==> config.mk <==
export PLATFORM = ihp-sg13g2
export DESIGN_NAME = spike_readout
export DESIGN_NICKNAME = d
export VERILOG_FILES = /design/src/rtl/spike_readout.sv
export SDC_FILE = /design/constraint.sdc
export NUM_CORES = 1
export LEC_CHECK = 0
export BUFFER_PORTS_ARGS = -buffer_cell sg13g2_buf_2
export CAP_MARGIN = 15
export CORE_MARGIN = 22
export CORE_UTILIZATION = 59
export CTS_CLUSTER_DIAMETER = 50
export DETAILED_ROUTE_END_ITERATION = 8
export PLACE_DENSITY = 0.86
export SLEW_MARGIN = 5
export SYNTH_ARGS = -nofsm -noshare
export SYNTH_HDL_FRONTEND = slang
export SYNTH_SLANG_ARGS = --single-unit
==> constraint.sdc <==
create_clock -name clk -period 3.2 [get_ports clk]
set_input_delay 0.32 -clock clk [delete_from_list [all_inputs] [get_ports clk]]
set_output_delay 0.32 -clock clk [all_outputs]
set_load 0.02 [all_outputs]
==> src/rtl/spike_readout.sv <==
// spike_readout: threshold spike generator with refractory period and a
// windowed spike counter that hands each window's count to a consumer
// through a single valid/ready output register.
//
// Ports:
//   clk, rst_n    clock, asynchronous active-low reset
//   state_in      sampled accumulator state (unsigned, WIDTH bits)
//   state_valid   state_in carries a sample this cycle
//   threshold     spike threshold (unsigned, WIDTH bits)
//   spike         registered one-cycle spike pulse
//   count_data    spike count of the most recently loaded window
//   count_valid   count_data holds an unconsumed count
//   count_ready   consumer accepts count_data
//   dropped       sticky: a window count was discarded
module spike_readout #(
    parameter int unsigned WIDTH  = 8,
    parameter int unsigned REFRAC = 3,
    parameter int unsigned WINDOW = 16,
    parameter int unsigned CNT_W  = 8
) (
    input  logic             clk,
    input  logic             rst_n,
    input  logic [WIDTH-1:0] state_in,
    input  logic             state_valid,
    input  logic [WIDTH-1:0] threshold,
    output logic             spike,
    output logic [CNT_W-1:0] count_data,
    output logic             count_valid,
    input  logic             count_ready,
    output logic             dropped
);

    localparam int unsigned RC_W = (REFRAC < 1) ? 1 : $clog2(REFRAC + 1);
    localparam int unsigned WC_W = $clog2(WINDOW + 1);
    localparam logic [CNT_W-1:0] CNT_MAX = {CNT_W{1'b1}};

    typedef enum logic {
        ARMED   = 1'b0,
        REFRACT = 1'b1
    } fsm_t;

    fsm_t            fsm_state;
    fsm_t            fsm_next;
    logic [RC_W-1:0] refrac_cnt;
    logic [RC_W-1:0] refrac_next;

    logic [WC_W-1:0]  win_cnt;
    logic [CNT_W-1:0] spk_cnt;

    logic             qualify_c;
    logic             fire_c;
    logic             win_close_c;
    logic             handshake_c;
    logic             load_c;
    logic [CNT_W-1:0] spk_inc_c;
    logic [CNT_W-1:0] spk_total_c;

    assign qualify_c = state_valid && (state_in >= threshold);

    // FSM state and refractory counter register
    always_ff @(posedge clk or negedge rst_n) begin
        if (!rst_n) begin
            fsm_state  <= ARMED;
            refrac_cnt <= '0;
        end else begin
            fsm_state  <= fsm_next;
            refrac_cnt <= refrac_next;
        end
    end

    // Next-state: the refractory counter runs every cycle, valid or not
    always_comb begin
        fsm_next    = fsm_state;
        refrac_next = refrac_cnt;
        case (fsm_state)
            ARMED: begin
                if (qualify_c && (REFRAC != 0)) begin
                    fsm_next    = REFRACT;
                    refrac_next = RC_W'(REFRAC);
                end
            end
            REFRACT: begin
                refrac_next = refrac_cnt - RC_W'(1);
                if (refrac_cnt == RC_W'(1)) begin
                    fsm_next = ARMED;
                end
            end
            default: begin
                fsm_next    = ARMED;
                refrac_next = '0;
            end
        endcase
    end

    // FSM output: only an armed qualifying sample fires
    always_comb begin
        fire_c = 1'b0;
        if (fsm_state == ARMED) begin
            fire_c = qualify_c;
        end
    end

    // Window close and the count it transfers (includes a closing spike)
    assign win_close_c = state_valid && (win_cnt == WC_W'(WINDOW - 1));
    assign spk_inc_c   = (spk_cnt == CNT_MAX) ? spk_cnt : spk_cnt + CNT_W'(1);
    assign spk_total_c = fire_c ? spk_inc_c : spk_cnt;
    assign handshake_c = count_valid && count_ready;
    assign load_c      = win_close_c && (!count_valid || handshake_c);

    // Spike pulse and window/spike counters
    always_ff @(posedge clk or negedge rst_n) begin
        if (!rst_n) begin
            spike   <= 1'b0;
            win_cnt <= '0;
            spk_cnt <= '0;
        end else begin
            spike <= fire_c;
            if (win_close_c) begin
                win_cnt <= '0;
                spk_cnt <= '0;
            end else begin
                if (state_valid) begin
                    win_cnt <= win_cnt + WC_W'(1);
                end
                spk_cnt <= spk_total_c;
            end
        end
    end

    // Output register: load when empty or emptying, otherwise drop the count
    always_ff @(posedge clk or negedge rst_n) begin
        if (!rst_n) begin
            count_data  <= '0;
            count_valid <= 1'b0;
            dropped     <= 1'b0;
        end else begin
            if (load_c) begin
                count_data  <= spk_total_c;
                count_valid <= 1'b1;
            end else if (handshake_c) begin
                count_valid <= 1'b0;
            end
            if (win_close_c && !load_c) begin
                dropped <= 1'b1;
            end
        end
    end

endmodule
==> run metrics <==
outcome completed; die area 12100 um2; chip width ~110 um; Min-Delay Path Class reg -> reg; initial antenna violation count 0; GRT Metal4 Usage 0.279%; Crit-path slowest cell a221oi_1; Hold Violations, Final 0; share of cells above drive strength 1 22.4%; vias in the first global route around 1200; Max VDD drop about 2.5 mV; Tmin final about 1.4 ns; Iter 0 DRT Violations 47; Ant. Diodes 0; fill count roughly 220; Tapcell Cnt 0; worst skew pair latency 0.20 ns; maximum clock path buffer count 2; vias per cell about 6.3; number of buffers added for setup after CTS 0; clock root buffer buf_2; Setup-failing EPs final 0; hold buffers post-CTS 0; Reg2Reg Depth 4; CTS tree built; Slew Limit Headroom approximately 80%; DR WL/cell 23.8 um; final net count about 210; Setup Crit Path Kind in -> reg; Yosys top cell area share between 50% and 60%; Core ar. 4190 um2; GRT Max-Usage Layer Metal2; setup_tns 0 ns; cell taking the most area after synthesis dfrbpq_1; final setup skew a little under 0.006 ns; Layout area overhead 12.4%; Max Slew Vio Count 0; most used cell, CP a21oi_1; TritonCTS Buffers 5; Distinct cells, synth 29; FMAX 724 MHz; yosys warns 1; Critical Path RT between 3 and 4 ns; First-pass DRT Iterations 4; top-count cell post-synth dfrbpq_1; clock sinks 27; Tot Pwr 0.000959 W; Mapped Area about 2600 um2; hold-critical path depth 2; largest net degree at the start of global routing 9; Final HPWL DP around 3.6 mm; H-tree levels 2; LEAKAGE 95.2 nW; first-pass GRT wire length roughly 7.5 mm; Antenna Nets Post-Route 0; DRC viols 0; Top FF cell, synth dfrbpq_1; sequential share of the synthesized area roughly half; top cells by area, synth dfrbpq_1 52%, o21ai_1 7.5%, nand2b_1 3.6%, nand2_1 3.4%, a21oi_1 3.2%; worst slew pin tran between 0.5 and 0.6 ns; mean post-synth cell area about 17 um2; Arr. time, crit path around 1.5 ns; crit path capture type flop; gpl congestion about 0.56; row count 17; CP max stage delay between 0.4 and 0.5 ns; Port Buf Inserts 30; DRT Wirelength approximately 4.6 mm; Metal2 usage a little over an eighth; # IOs 31; Vias approximately 1200; maxcap violations 0; post-CTS sizing 0; GRT Util Overall ~5.5%; die height about 110 um; Post-synth top cells 27 x dfrbpq_1, 21 x o21ai_1, 12 x nand2_1, 10 x nand2b_1; Synth Net Count roughly 170; Power Dens Cells about 330 nW/um2; critical-path cell list buf_2 > nor2b_2 > nor3_1 > or3_1 > a221oi_1 > a21oi_1 > a21oi_1; unrepaired setup endpoints after global routing false; Crit Path Max Fanout 8; initial core utilization about 60%; Tcrit/Tclk final between 40% and 50%; max-fanout violation count 0; Syn Inst Count about 150; GR Overflow Total 0; Worst setup SP type input port; clock-pin slew on the worst setup and hold paths ~0.07 ns; Synth Register Bits 27; Metal3 Use GR roughly 9%
## critical path: cells and delay by family
family	cells	cell delay (ns)
compound gates	3	0.76
simple gates	3	0.31
buf+inv	1	0.06
## per-layer routing
layer	vias to the layer above	share of wire, %	wire length [um]
Metal1	628	-	-
Metal2	559	53	2420
Metal3	22	44	2030
Metal4	0	2.7	124
Metal5	-	0	0
## path summary, 6_finish.rpt
check                              start             to  slack, ns
min in group asynchronous          rst_n  count_data[4]       0.33
setup / recovery             state_in[2]  refrac_cnt[0]       1.82
setup reg to reg              win_cnt[1]  count_data[7]       1.94
max in group asynchronous          rst_n     spk_cnt[4]       2.57
hold reg to reg            count_data[3]  count_data[3]       0.29
hold / removal             count_data[3]  count_data[3]       0.29
## power breakdown
part / internal [W] / switching (W)
sequential: 0.000605 / 0.0000546
combinational: 0.0000879 / 0.000115
clock: 0.0000324 / 0.0000641
## cell families after synthesis
kind of cell	Yosys count	synth area share, %
compound gates	36	13.7
xor+xnor	5	2.84
buf+inv	13	4.05
flops	27	51.8
mux	3	2.13
simple gates	70	25.4
## state kept, by name, indices dropped and copies added, names as in the netlist
| name | count |
|---|---|
| count_data | 8 |
| dropped | 1 |
| win_cnt | 5 |
| refrac_cnt | 2 |
| spk_cnt | 8 |
| count_valid | 1 |
| spike | 1 |
| fsm_state | 1 |
## cell usage in the layout, fill, tap and decap left out
master	netlist	routed
buf_2	0	35
dfrbpq_1	27	27
o21ai_1	21	21
nand2_1	12	12
nand2b_1	10	10
inv_1	9	10
nor2_1	9	9
a21oi_1	9	9
nor3_1	7	7
and2_1	7	7
nor2b_1	5	5
nand4_1	5	5
buf_1	0	5
nand3_1	3	3
a221oi_1	3	3
mux2_1	3	3
xnor2_1	3	3
nor2b_2	2	2
a22oi_1	2	2
nor3_2	2	2
and3_1	2	2
xor2_1	2	2
inv_4	1	1
or3_1	1	1
or2_1	1	1
or2_2	1	1
nor2_2	1	1
and4_1	1	1
a21o_1	1	1
nand2_2	1	1
## stage by stage
| step | worst slack, ns | cell area [um2] | std cells | hold WS [ns] | utilization, % |
|---|---|---|---|---|---|
| after global placement | 1.67 | 2820 | 186 | 0.270 | 67.2 |
| after global routing | 1.69 | 2870 | 192 | 0.281 | 68.4 |
| after CTS | 1.81 | 2870 | 192 | 0.281 | 68.4 |
| final | 1.82 | 2870 | 192 | 0.291 | 68.4 |
| after floorplan | 2.03 | 2550 | 154 | 0.260 | - |
| after detailed placement | 1.60 | 2820 | 186 | 0.274 | 67.2 |
## final cells by class
cell class / instances / area (um2) / share of cell area, %
Clock buffer: 5 / 45.4 / 1.58
Clock inverter: 1 / 5.44 / 0.190
Inverter: 10 / 59.9 / 2.09
Multi-Input combinational cell: 114 / 1130 / 39.3
Sequential cell: 27 / 1320 / 46.1
Timing Repair Buffer: 35 / 308 / 10.8
No activity file was read; power rests on OpenSTA's default activity.
